`config.mk`:
```
export PLATFORM = ihp-sg13g2
export DESIGN_NAME = comp_arbiter_flat
export DESIGN_NICKNAME = d
export VERILOG_FILES = /design/src/rtl/comp_arbiter_pkg.sv /design/src/rtl/comp_arbiter_if.sv /design/src/rtl/comp_arbiter_complementor.sv /design/src/rtl/comp_arbiter.sv /design/src/flat_wrapper.sv
export SDC_FILE = /design/constraint.sdc
export NUM_CORES = 1
export LEC_CHECK = 0
export BUFFER_PORTS_ARGS = -buffer_cell sg13g2_buf_2
export CAP_MARGIN = 30
export CORE_AREA = 20 20 157 187
export CTS_BUF_LIST = sg13g2_buf_16
export DETAILED_ROUTE_END_ITERATION = 10
export DIE_AREA = 0 0 177 207
export GPL_ROUTABILITY_DRIVEN = 1
export PLACE_DENSITY = 0.44
export SLEW_MARGIN = 15
export SYNTH_ARGS = -nofsm -noshare
export SYNTH_HDL_FRONTEND = slang
export SYNTH_SLANG_ARGS = --single-unit
```
`constraint.sdc`:
```
create_clock -name clk -period 2.4 [get_ports clk]
set_input_delay 0 -clock clk [delete_from_list [all_inputs] [get_ports clk]]
set_output_delay 0 -clock clk [all_outputs]
set_load 0.005 [all_outputs]
```
`src/rtl/comp_arbiter_pkg.sv`:
```
// Shared definitions for the two-requester complement/abs arbiter.
// This holds the width default, the mode and state encodings, and the requester count.
package comp_arbiter_pkg;
  localparam int WIDTH_DEF = 32;
  localparam int NUM_REQ   = 2;

  typedef enum logic {
    MODE_NEG = 1'b0,
    MODE_ABS = 1'b1
  } mode_e;

  typedef enum logic {
    ST_EMPTY = 1'b0,
    ST_FULL  = 1'b1
  } state_e;
endpackage

```
`src/rtl/comp_arbiter_if.sv`:
```
// Request/response bundle between the two requesters, the arbiter and the result consumer.
interface comp_arbiter_if
  import comp_arbiter_pkg::*;
#(
  parameter int WIDTH = WIDTH_DEF
);
  logic             req0_valid;
  logic             req0_ready;
  logic [WIDTH-1:0] req0_a;
  logic             req0_mode;
  logic             req1_valid;
  logic             req1_ready;
  logic [WIDTH-1:0] req1_a;
  logic             req1_mode;
  logic             rsp_valid;
  logic             rsp_ready;
  logic [WIDTH-1:0] rsp_data;
  logic             rsp_id;
  logic             rsp_ovf;

  modport master (
    output req0_valid, req0_a, req0_mode, req1_valid, req1_a, req1_mode, rsp_ready,
    input  req0_ready, req1_ready, rsp_valid, rsp_data, rsp_id, rsp_ovf
  );

  modport slave (
    input  req0_valid, req0_a, req0_mode, req1_valid, req1_a, req1_mode, rsp_ready,
    output req0_ready, req1_ready, rsp_valid, rsp_data, rsp_id, rsp_ovf
  );
endinterface

```
`src/rtl/comp_arbiter_complementor.sv`:
```
// Two's complement datapath that is shared by both requesters.
module complementor #(
  parameter int WIDTH = 32
) (
  input  logic [WIDTH-1:0] A,
  output logic [WIDTH-1:0] compA
);
  assign compA = ~A + WIDTH'(1);
endmodule

```
`src/rtl/comp_arbiter.sv`:
```
// Round-robin arbiter with two requesters that feeds a single complementor.
// The result sits in a one-entry output register that a two-state FSM tracks.
module comp_arbiter
  import comp_arbiter_pkg::*;
#(
  parameter int WIDTH = WIDTH_DEF
) (
  input  logic           clk,
  input  logic           rst_n,
  comp_arbiter_if.slave  bus
);
  typedef struct packed {
    logic [WIDTH-1:0] data;
    logic             id;
    logic             ovf;
  } rsp_t;

  localparam logic [WIDTH-1:0] MIN_NEG = {1'b1, {(WIDTH-1){1'b0}}};

  state_e                          state;
  rsp_t                            rspQ, rspD;
  logic                            lastGnt;
  logic [NUM_REQ-1:0]              reqValid, reqReady, reqMode;
  logic [NUM_REQ-1:0][WIDTH-1:0]   reqA;
  logic                            canAccept, gnt, accept;
  logic [WIDTH-1:0]                opA, negA;
  mode_e                           opMode;

  assign reqValid = {bus.req1_valid, bus.req0_valid};
  assign reqMode  = {bus.req1_mode, bus.req0_mode};
  assign reqA     = {bus.req1_a, bus.req0_a};

  // rst_n gates the handshake so that nothing is offered while the async reset is held.
  assign canAccept = rst_n && ((state == ST_EMPTY) || bus.rsp_ready);
  assign gnt       = (&reqValid) ? ~lastGnt : reqValid[1];
  assign accept    = canAccept && (|reqValid);
  assign reqReady  = {accept && gnt, accept && !gnt};

  assign bus.req0_ready = reqReady[0];
  assign bus.req1_ready = reqReady[1];

  assign opA    = reqA[gnt];
  assign opMode = mode_e'(reqMode[gnt]);

  complementor #(.WIDTH(WIDTH)) u_comp (
    .A     (opA),
    .compA (negA)
  );

  always_comb begin
    rspD.id   = gnt;
    rspD.ovf  = (opA == MIN_NEG);
    rspD.data = (opMode == MODE_ABS && !opA[WIDTH-1]) ? opA : negA;
  end

  always_ff @(posedge clk or negedge rst_n) begin
    if (!rst_n) begin
      state   <= ST_EMPTY;
      rspQ    <= '0;
      lastGnt <= 1'b1;
    end else begin
      case (state)
        ST_EMPTY: begin
          if (accept) begin
            state   <= ST_FULL;
            rspQ    <= rspD;
            lastGnt <= gnt;
          end
        end
        ST_FULL: begin
          if (bus.rsp_ready) begin
            if (accept) begin
              rspQ    <= rspD;
              lastGnt <= gnt;
            end else begin
              state <= ST_EMPTY;
            end
          end
        end
        default: state <= ST_EMPTY;
      endcase
    end
  end

  assign bus.rsp_valid = (state == ST_FULL);
  assign bus.rsp_data  = rspQ.data;
  assign bus.rsp_id    = rspQ.id;
  assign bus.rsp_ovf   = rspQ.ovf;
endmodule

```
`src/flat_wrapper.sv`:
```
// flat-port wrapper written by rule: the top's interface ports become plain ports
module comp_arbiter_flat import comp_arbiter_pkg::*;
#(
  parameter int WIDTH = WIDTH_DEF
)
  (clk, rst_n, bus_req0_valid, bus_req0_a, bus_req0_mode, bus_req1_valid, bus_req1_a, bus_req1_mode, bus_rsp_ready, bus_req0_ready, bus_req1_ready, bus_rsp_valid, bus_rsp_data, bus_rsp_id, bus_rsp_ovf);
  comp_arbiter_if #(.WIDTH(WIDTH)) bus_i ();
  input  logic clk;
  input  logic rst_n;
  input wire logic [$bits(bus_i.req0_valid)-1:0] bus_req0_valid;
  input wire logic [$bits(bus_i.req0_a)-1:0] bus_req0_a;
  input wire logic [$bits(bus_i.req0_mode)-1:0] bus_req0_mode;
  input wire logic [$bits(bus_i.req1_valid)-1:0] bus_req1_valid;
  input wire logic [$bits(bus_i.req1_a)-1:0] bus_req1_a;
  input wire logic [$bits(bus_i.req1_mode)-1:0] bus_req1_mode;
  input wire logic [$bits(bus_i.rsp_ready)-1:0] bus_rsp_ready;
  output wire logic [$bits(bus_i.req0_ready)-1:0] bus_req0_ready;
  output wire logic [$bits(bus_i.req1_ready)-1:0] bus_req1_ready;
  output wire logic [$bits(bus_i.rsp_valid)-1:0] bus_rsp_valid;
  output wire logic [$bits(bus_i.rsp_data)-1:0] bus_rsp_data;
  output wire logic [$bits(bus_i.rsp_id)-1:0] bus_rsp_id;
  output wire logic [$bits(bus_i.rsp_ovf)-1:0] bus_rsp_ovf;
  assign bus_i.req0_valid = bus_req0_valid;
  assign bus_i.req0_a = bus_req0_a;
  assign bus_i.req0_mode = bus_req0_mode;
  assign bus_i.req1_valid = bus_req1_valid;
  assign bus_i.req1_a = bus_req1_a;
  assign bus_i.req1_mode = bus_req1_mode;
  assign bus_i.rsp_ready = bus_rsp_ready;
  assign bus_req0_ready = bus_i.req0_ready;
  assign bus_req1_ready = bus_i.req1_ready;
  assign bus_rsp_valid = bus_i.rsp_valid;
  assign bus_rsp_data = bus_i.rsp_data;
  assign bus_rsp_id = bus_i.rsp_id;
  assign bus_rsp_ovf = bus_i.rsp_ovf;
  comp_arbiter #(.WIDTH(WIDTH)) u_core (.clk(clk), .rst_n(rst_n), .bus(bus_i));
endmodule
```
==> results of run 1 <==
state kept, by name, summed over array words and instances, names as in the netlist:
name / flops
u_core.bus.rsp_data: 32
u_core.lastGnt: 1
u_core.bus.rsp_valid: 1
u_core.bus.rsp_id: 1
u_core.bus.rsp_ovf: 1
worst reg2reg max path: stages, from the launching register on:
cell and delay (ps):
dfrbpq_1 190, nor2b_2 140, buf_1 170, o21ai_1 110, o21ai_1 330, buf_1 240
nand4_1 240, o21ai_1 160, nand4_1 120
logic make-up after synthesis:
group,Yosys count,synth area share [%]
simple gates,197,34.8
compound gates,65,11.3
buf+inv,38,7.72
flops,36,32.0
mux,34,11.3
xor+xnor,11,2.90
how the worst min path moves through the flow:
stage | slack [ps] | end | cells past startpoint | from
2_1_floorplan | 100 | u_core.bus.rsp_data[0]$_DFFE_PN0P_ | 0 | rst_n
3_3_place_gp | 230 | u_core.bus.rsp_data[8]$_DFFE_PN0P_ | 1 | rst_n
3_5_place_dp | 220 | u_core.bus.rsp_data[8]$_DFFE_PN0P_ | 1 | rst_n
4_1_cts | 40 | u_core.bus.rsp_data[8]$_DFFE_PN0P_ | 1 | rst_n
5_1_grt | 40 | u_core.bus.rsp_data[8]$_DFFE_PN0P_ | 1 | rst_n
6_report | 50 | u_core.bus.rsp_data[8]$_DFFE_PN0P_ | 1 | rst_n
layout by cell type, fill, tap and decap left out, types with 4 or more instances in the layout:
master | Yosys | final
inv_1 | 6 | 10
xnor2_1 | 8 | 8
mux2_1 | 31 | 31
and3_1 | 13 | 13
buf_16 | 0 | 9
o21ai_1 | 25 | 25
buf_1 | 15 | 44
nand2b_1 | 4 | 4
or4_1 | 4 | 4
nor3_1 | 27 | 27
nor2_1 | 21 | 21
or3_1 | 14 | 14
nand4_1 | 25 | 25
nand3_1 | 30 | 30
nand3b_1 | 7 | 7
a21o_1 | 4 | 4
a21oi_1 | 31 | 31
dfrbpq_1 | 36 | 36
nor4_1 | 5 | 5
nand2_1 | 37 | 37
buf_2 | 5 | 110
power groups by stage:
stage / clock network (mW) / registers [mW] / logic [mW]
2_1_floorplan: 0 / 1.01 / 0.244
3_3_place_gp: 0 / 1.02 / 0.466
3_5_place_dp: 0 / 1.02 / 0.466
4_1_cts: 0.783 / 1.02 / 0.468
5_1_grt: 0.811 / 1.03 / 0.509
6_report: 0.773 / 1.02 / 0.455
cell type report:
class	count	area share (%)
Timing Repair Buffer	154	19.2
Inverter	6	0.476
Multi-Input combinational cell	307	48.3
Clock inverter	4	0.317
Clock buffer	9	5.95
Sequential cell	36	25.7
layer usage:
metal | routed length, um | up-vias | GRT usage [%]
Metal1 | - | 1688 | -
Metal2 | 9160 | 1533 | 16.1
Metal3 | 6670 | 82 | 8.78
Metal4 | 627 | 3 | 0
Metal5 | 40 | - | 0
==> results.rst, run 1 <==
.. list-table::
   :header-rows: 1

   * - Metric
     - Value
   * - Data required time of the worst path
     - 2430 ps
   * - Highest ir drop seen on vdd
     - 3.53 mV
   * - Worst-Skew Late Latency
     - 160 ps
   * - Total of cells resized after clock tree synthesis
     - 0
   * - Overflow left after global routing
     - 0
   * - Crit path launch
     - u_core.lastGnt$_DFFE_PN1P_
   * - Vias in the first global route
     - 3,351
   * - Actual slew at the worst max-slew pin
     - 507 ps
   * - Net switching fraction of the power
     - 22.4%
   * - Initial antenna violation count
     - 0
   * - Seq pwr share
     - 45.3%
   * - Total net switching power
     - 0.503 mW
   * - Stages on worst setup path
     - 8
   * - Area growth from synthesis to final layout
     - 24.6%
   * - Slew margin rel.
     - 79.8%
   * - Mapped Nets
     - 452
   * - Routed wire per std cell
     - 32.0 um
   * - Number of sinks handled by clock tree synthesis
     - 36
   * - Fin area
     - 6860 sq um
   * - Leading register cell type out of synthesis
     - dfrbpq_1
   * - I/O pins
     - 108
   * - Total buffers and inverters traversed by the critical path
     - 2
   * - Worst EP arrival
     - 1850 ps
   * - Gate family responsible for the most delay along the worst path
     - compound AO/OA/AOI/OAI gates
   * - Total power divided by cell area
     - 327 nW/um^2
   * - Count of final hold-check violations
     - 0
   * - Maximum fanout along the worst path
     - 8
   * - Reported max-cap violation count
     - 0
   * - Top post-synthesis cells by area
     - dfrbpq_1 32%, mux2_1 10%, a21oi_1 5.1%
   * - Critical path's largest stage delay
     - 330 ps
   * - H-tree level count
     - 3
   * - Filler instances
     - 1,534
   * - Number of iterations in the first detailed-routing pass
     - 4
   * - Total die area
     - 36,600 sq um
   * - Iteration-0 DRC Markers
     - 155
   * - Post-synthesis cell count
     - 381
   * - Number of remaining DRC errors
     - 0
   * - Clock Tree Buf Depth
     - 2
   * - Worst slack, placed
     - 592 ps
   * - Synth Area per Inst
     - 14.4 sq um
   * - Critical Path Most Common Cell
     - o21ai_1
   * - Core outline area
     - 22,200 sq um
   * - TritonCTS clock tree
     - done
   * - Cts-stage hold buffer count
     - 0
   * - Most numerous cell types in the synthesized netlist
     - 37 x nand2_1, 36 x dfrbpq_1, 31 x a21oi_1, 31 x mux2_1, 30 x nand3_1
   * - Combinational share of power
     - 20.3%
   * - Synthesized cell area
     - 5500 sq um
   * - Std cell rows
     - 43
   * - Number of buffers created by CTS
     - 9
   * - Hold_ws
     - 49.3 ps
   * - Status
     - completed
   * - Reg-to-reg endpoint
     - u_core.bus.rsp_data[27]$_DFFE_PN0P_
   * - Count of final setup violators
     - 0
   * - Register area
     - 1760 sq um
   * - Pin count of the biggest net entering global routing
     - 9
   * - Number of vias in the routed layout
     - 3,306
   * - Worst hold-check path type
     - in2async
   * - Cell internal power dissipation
     - 1.74 mW
   * - Initial core utilization
     - 24.7%
   * - Per-cell via count in the routed design
     - 6.41
   * - Ys Warns
     - 1
   * - Clock input transition at the sequential cells of the worst setup and hold paths
     - 20 ps
   * - Reg2reg start
     - u_core.lastGnt$_DFFE_PN1P_
   * - Number of cells in the finished layout apart from fillers
     - 516
   * - Vert. Die Dim
     - 207 um
   * - Share of the synthesized area in the top cell type
     - 32.0%
   * - Proportion of layout cells with a drive suffix above 1
     - 24.6%
   * - Total power consumption of the routed design
     - 2.24 mW
   * - Lkg Pwr
     - 991 nW
   * - GRT Util Overall
     - 6.01%
   * - Post-route fraction of the period consumed by the critical path
     - 75.9%
   * - Sum Neg Setup Slack
     - 0 ps
   * - Crit-path slowest cell
     - o21ai_1
   * - Count of cell types in the netlist
     - 34
   * - Diodes inserted
     - 0
   * - Net count reported at finish
     - 585
   * - Number of I/O port buffers
     - 107
   * - Inst Count DP
     - 503
   * - Post-detailed-route count of antenna-violating nets
     - 0
   * - Ordered cell list for the critical path
     - nor2b_2, buf_1, o21ai_1, o21ai_1, buf_1, nand4_1, o21ai_1, nand4_1
   * - Placed Instance Area
     - 6430 sq um
   * - Count of final max-slew check failures
     - 0
   * - Achievable frequency
     - 549 MHz
   * - Share of total power in the clock network
     - 34.4%
   * - Routed wire length
     - 16,500 um
   * - Worst path setup slack after routing
     - 578 ps
   * - Clock root buffer
     - buf_16
   * - Final critical-path required period
     - 1820 ps
   * - Sequential fraction of the synthesis area
     - 32.0%
   * - RePlAce Congestion
     - 0.544
   * - CP Capture Point
     - u_core.bus.rsp_data[27]$_DFFE_PN0P_
   * - Post-CTS setup buffer count
     - 0
   * - Kind of critical path
     - reg2reg
   * - Most instantiated library cell after synthesis
     - nand2_1
   * - Well-Tap Cells
     - 0
   * - Wire length of the first global-routing pass
     - 24,100 um
   * - Half-perimeter wire length after detailed placement
     - 14,100 um
   * - Worst Reg2Reg Path Length in Cells
     - 8
   * - Die width
     - 177 um
   * - Number of storage elements in the synthesis netlist
     - 36
   * - Combined area of the multi-input logic cells
     - 3310 sq um
   * - Worst Clk Skew
     - 3.02 ps
   * - RSZ-0062 raised after global routing
     - no
   * - Final Core Density
     - 30.8%
   * - Cell taking the most area after synthesis
     - dfrbpq_1
   * - Setup crit end kind
     - flop
   * - R2r setup slk
     - 580 ps
   * - Max-fanout violation count
     - 0
   * - Startpoint class of the critical path
     - flop
No activity file was read; power rests on OpenSTA's default activity.
==> run 2, diff against run 1 <==
PLACE_DENSITY = 0.46   (was 0.44)
clock period = 1.67 ns   (was 2.4 ns; I/O delays follow)
==> results.rst, run 2 (synthesis results as in run 1) <==
.. list-table::
   :header-rows: 1

   * - Metric
     - Value
   * - Post-detailed-route count of antenna-violating nets
     - 0 (unchanged)
   * - Iteration-0 DRC Markers
     - 134 (was 155)
   * - Std cell rows
     - 43 (unchanged)
   * - Critical path's largest stage delay
     - 270 ps (was 330 ps)
   * - Post-route fraction of the period consumed by the critical path
     - 89.4% (was 75.9%)
   * - Number of iterations in the first detailed-routing pass
     - 4 (unchanged)
   * - Commonest cells after routing, fill and taps aside
     - 112 x buf_2, 54 x buf_1, 37 x nand2_1 (was 110 x buf_2, 44 x buf_1, 37 x nand2_1)
   * - Worst Reg2Reg Path Length in Cells
     - 7 (was 8)
   * - Status
     - completed (unchanged)
   * - Area growth from synthesis to final layout
     - 27.0% (was 24.6%)
   * - Maximum fanout along the worst path
     - 8 (unchanged)
   * - Actual slew at the worst max-slew pin
     - 311 ps (was 507 ps)
   * - Number of I/O port buffers
     - 107 (unchanged)
   * - Core outline area
     - 22,200 sq um (unchanged)
   * - Share of total power in the clock network
     - 34.3% (was 34.4%)
   * - Global routing usage on Metal3
     - 8.63% (was 8.78%)
   * - Vert. Die Dim
     - 207 um (unchanged)
   * - Net switching fraction of the power
     - 22.3% (was 22.4%)
   * - Final Core Density
     - 31.4% (was 30.8%)
   * - Cts-stage hold buffer count
     - 0 (unchanged)
   * - H-tree level count
     - 3 (unchanged)
   * - Well-Tap Cells
     - 0 (unchanged)
   * - Worst-Skew Late Latency
     - 160 ps (about the same)
   * - Setup crit end kind
     - flop (unchanged)
   * - Number of remaining DRC errors
     - 0 (unchanged)
   * - Net count reported at finish
     - 599 (was 585)
   * - Lkg Pwr
     - 981 nW (was 991 nW)
   * - Total die area
     - 36,600 sq um (unchanged)
   * - Worst Clk Skew
     - 1.51 ps (was 3.02 ps)
   * - Combined area of the multi-input logic cells
     - 3320 sq um (was 3310 sq um)
   * - Critical Path Most Common Cell
     - mux2_1 (was o21ai_1)
   * - Per-cell via count in the routed design
     - 6.32 (was 6.41)
   * - Wire length of the first global-routing pass
     - 24,700 um (was 24,100 um)
   * - Total power divided by cell area
     - 463 nW/um^2 (was 327 nW/um^2)
   * - Number of vias in the routed layout
     - 3,347 (was 3,306)
   * - Routed wire per std cell
     - 31.3 um (was 32.0 um)
   * - Initial core utilization
     - 24.7% (unchanged)
   * - Number of cells in the finished layout apart from fillers
     - 530 (was 516)
   * - Max FFs per register
     - 32 (unchanged)
   * - Overflow left after global routing
     - 0 (unchanged)
   * - Count of final max-slew check failures
     - 0 (unchanged)
   * - Kind of critical path
     - reg2reg (unchanged)
   * - GRT Util Overall
     - 6.21% (was 6.01%)
   * - Crit-path slowest cell
     - nor2_1 (was o21ai_1)
   * - Clock Tree Buf Depth
     - 2 (unchanged)
   * - Filler instances
     - 1,538 (was 1,534)
   * - Register area
     - 1760 sq um (unchanged)
   * - Max-fanout violation count
     - 0 (unchanged)
   * - Startpoint class of the critical path
     - flop (unchanged)
   * - Final critical-path required period
     - 1490 ps (was 1820 ps)
   * - Number of sinks handled by clock tree synthesis
     - 36 (unchanged)
   * - Routed wire length
     - 16,600 um (was 16,500 um)
   * - Ordered cell list for the critical path
     - nor2b_2, nor2_1, buf_1, mux2_1, nand4_1, mux2_1, nand3_1 (was nor2b_2, buf_1, o21ai_1, o21ai_1, buf_1, nand4_1, o21ai_1, nand4_1)
   * - Worst hold-check path type
     - in2async (unchanged)
   * - I/O pins
     - 108 (unchanged)
   * - Initial antenna violation count
     - 0 (unchanged)
   * - Worst EP arrival
     - 1530 ps (was 1850 ps)
   * - TritonCTS clock tree
     - done (unchanged)
   * - Seq pwr share
     - 45.2% (was 45.3%)
   * - Count of final hold-check violations
     - 0 (unchanged)
   * - Achievable frequency
     - 670 MHz (was 549 MHz)
   * - Inst Count DP
     - 516 (was 503)
   * - Data required time of the worst path
     - 1710 ps (was 2430 ps)
   * - Clock input transition at the sequential cells of the worst setup and hold paths
     - 20 ps (about the same)
   * - Slew margin rel.
     - 87.6% (was 79.8%)
   * - Sum Neg Setup Slack
     - 0 ps (unchanged)
   * - Combinational share of power
     - 20.5% (was 20.3%)
   * - Count of final setup violators
     - 0 (unchanged)
   * - Cell internal power dissipation
     - 2.51 mW (was 1.74 mW)
   * - Reported max-cap violation count
     - 0 (unchanged)
   * - Diodes inserted
     - 0 (unchanged)
   * - Pin count of the biggest net entering global routing
     - 9 (unchanged)
   * - Most common cell after layout, fill and taps aside
     - buf_2 (unchanged)
   * - Layer with the highest usage
     - Metal2 (unchanged)
   * - Number of buffers created by CTS
     - 9 (unchanged)
   * - Die width
     - 177 um (unchanged)
   * - Vias in the first global route
     - 3,491 (was 3,351)
   * - Half-perimeter wire length after detailed placement
     - 14,000 um (was 14,100 um)
   * - GR Metal4 Demand/Resource
     - 0.0125% (was 0%)
   * - Highest ir drop seen on vdd
     - 4.84 mV (was 3.53 mV)
   * - RePlAce Congestion
     - 0.533 (was 0.544)
   * - Metal2 routing resource usage after global routing
     - 17.2% (was 16.1%)
   * - Proportion of layout cells with a drive suffix above 1
     - 24.9% (was 24.6%)
   * - Clock root buffer
     - buf_16 (unchanged)
   * - RSZ-0062 raised after global routing
     - no (unchanged)
   * - Total net switching power
     - 0.721 mW (was 0.503 mW)
[run 2: cell count changes in the layout (fill, tap and decap cells not counted), sizes merged]
| cell | before | now |
|---|---|---|
| buf | 163 | 177 |
[run 2: routing by layer]
| layer | vias to the layer above | wire, um |
|---|---|---|
| Metal4 | 0 | 453 |
| Metal3 | 58 | 6430 |
| Metal1 | 1720 | - |
| Metal5 | - | 0 |
| Metal2 | 1569 | 9710 |
[run 2: worst paths after layout]
| check | startpoint | end | slack [ps] |
|---|---|---|---|
| max | u_core.lastGnt$_DFFE_PN1P_ | u_core.bus.rsp_data[22]$_DFFE_PN0P_ | 180 |
| min | rst_n | u_core.bus.rsp_ovf$_DFFE_PN0P_ | 60 |
| max reg2reg | u_core.lastGnt$_DFFE_PN1P_ | u_core.bus.rsp_data[22]$_DFFE_PN0P_ | 180 |
| min reg2reg | u_core.bus.rsp_data[9]$_DFFE_PN0P_ | u_core.bus.rsp_data[9]$_DFFE_PN0P_ | 280 |
| max in group asynchronous | rst_n | u_core.bus.rsp_data[22]$_DFFE_PN0P_ | 1010 |
| min in group clk | bus_rsp_ready | u_core.bus.rsp_valid$_DFF_PN0_ | 70 |
[run 2: layout make-up]
cell class	count	area share [%]
clock inverter	4	0.312
sequential	36	25.2
inverter	6	0.467
timing repair buffer	168	20.7
clock buffer	9	5.84
multi-input combinational	307	47.5
[run 2: per-stage QoR]
step	power (mW)	hold slack, ps	cell area (sq um)	setup WS (ps)
after floorplan	1.81	97.0	5500	390
after global placement	2.14	223	6540	137
after detailed placement	2.15	226	6550	150
after CTS	3.27	57.6	6980	129
after global routing	3.39	55.3	6990	12.6
final	3.23	62.5	6990	178
[run 2: power groups by stage]
stage	clock, mW	combinational (mW)	sequential, mW
CTS	1.13	0.680	1.47
global route	1.16	0.747	1.48
global placement	0	0.673	1.47
floorplan	0	0.351	1.46
finish	1.11	0.664	1.46
detailed placement	0	0.677	1.47
[run 2: repair_timing]
item	4_1_cts	5_1_grt
setup buffers	0	1
gates resized for setup	0	1
endpoints found under the setup margin	0	3
[run 2: critical path, delay by kind of cell, from the launching register on]
kind	cells	cell delay [ps]
simple gates	4	630
buf+inv	1	210
flops	1	190
mux	2	330
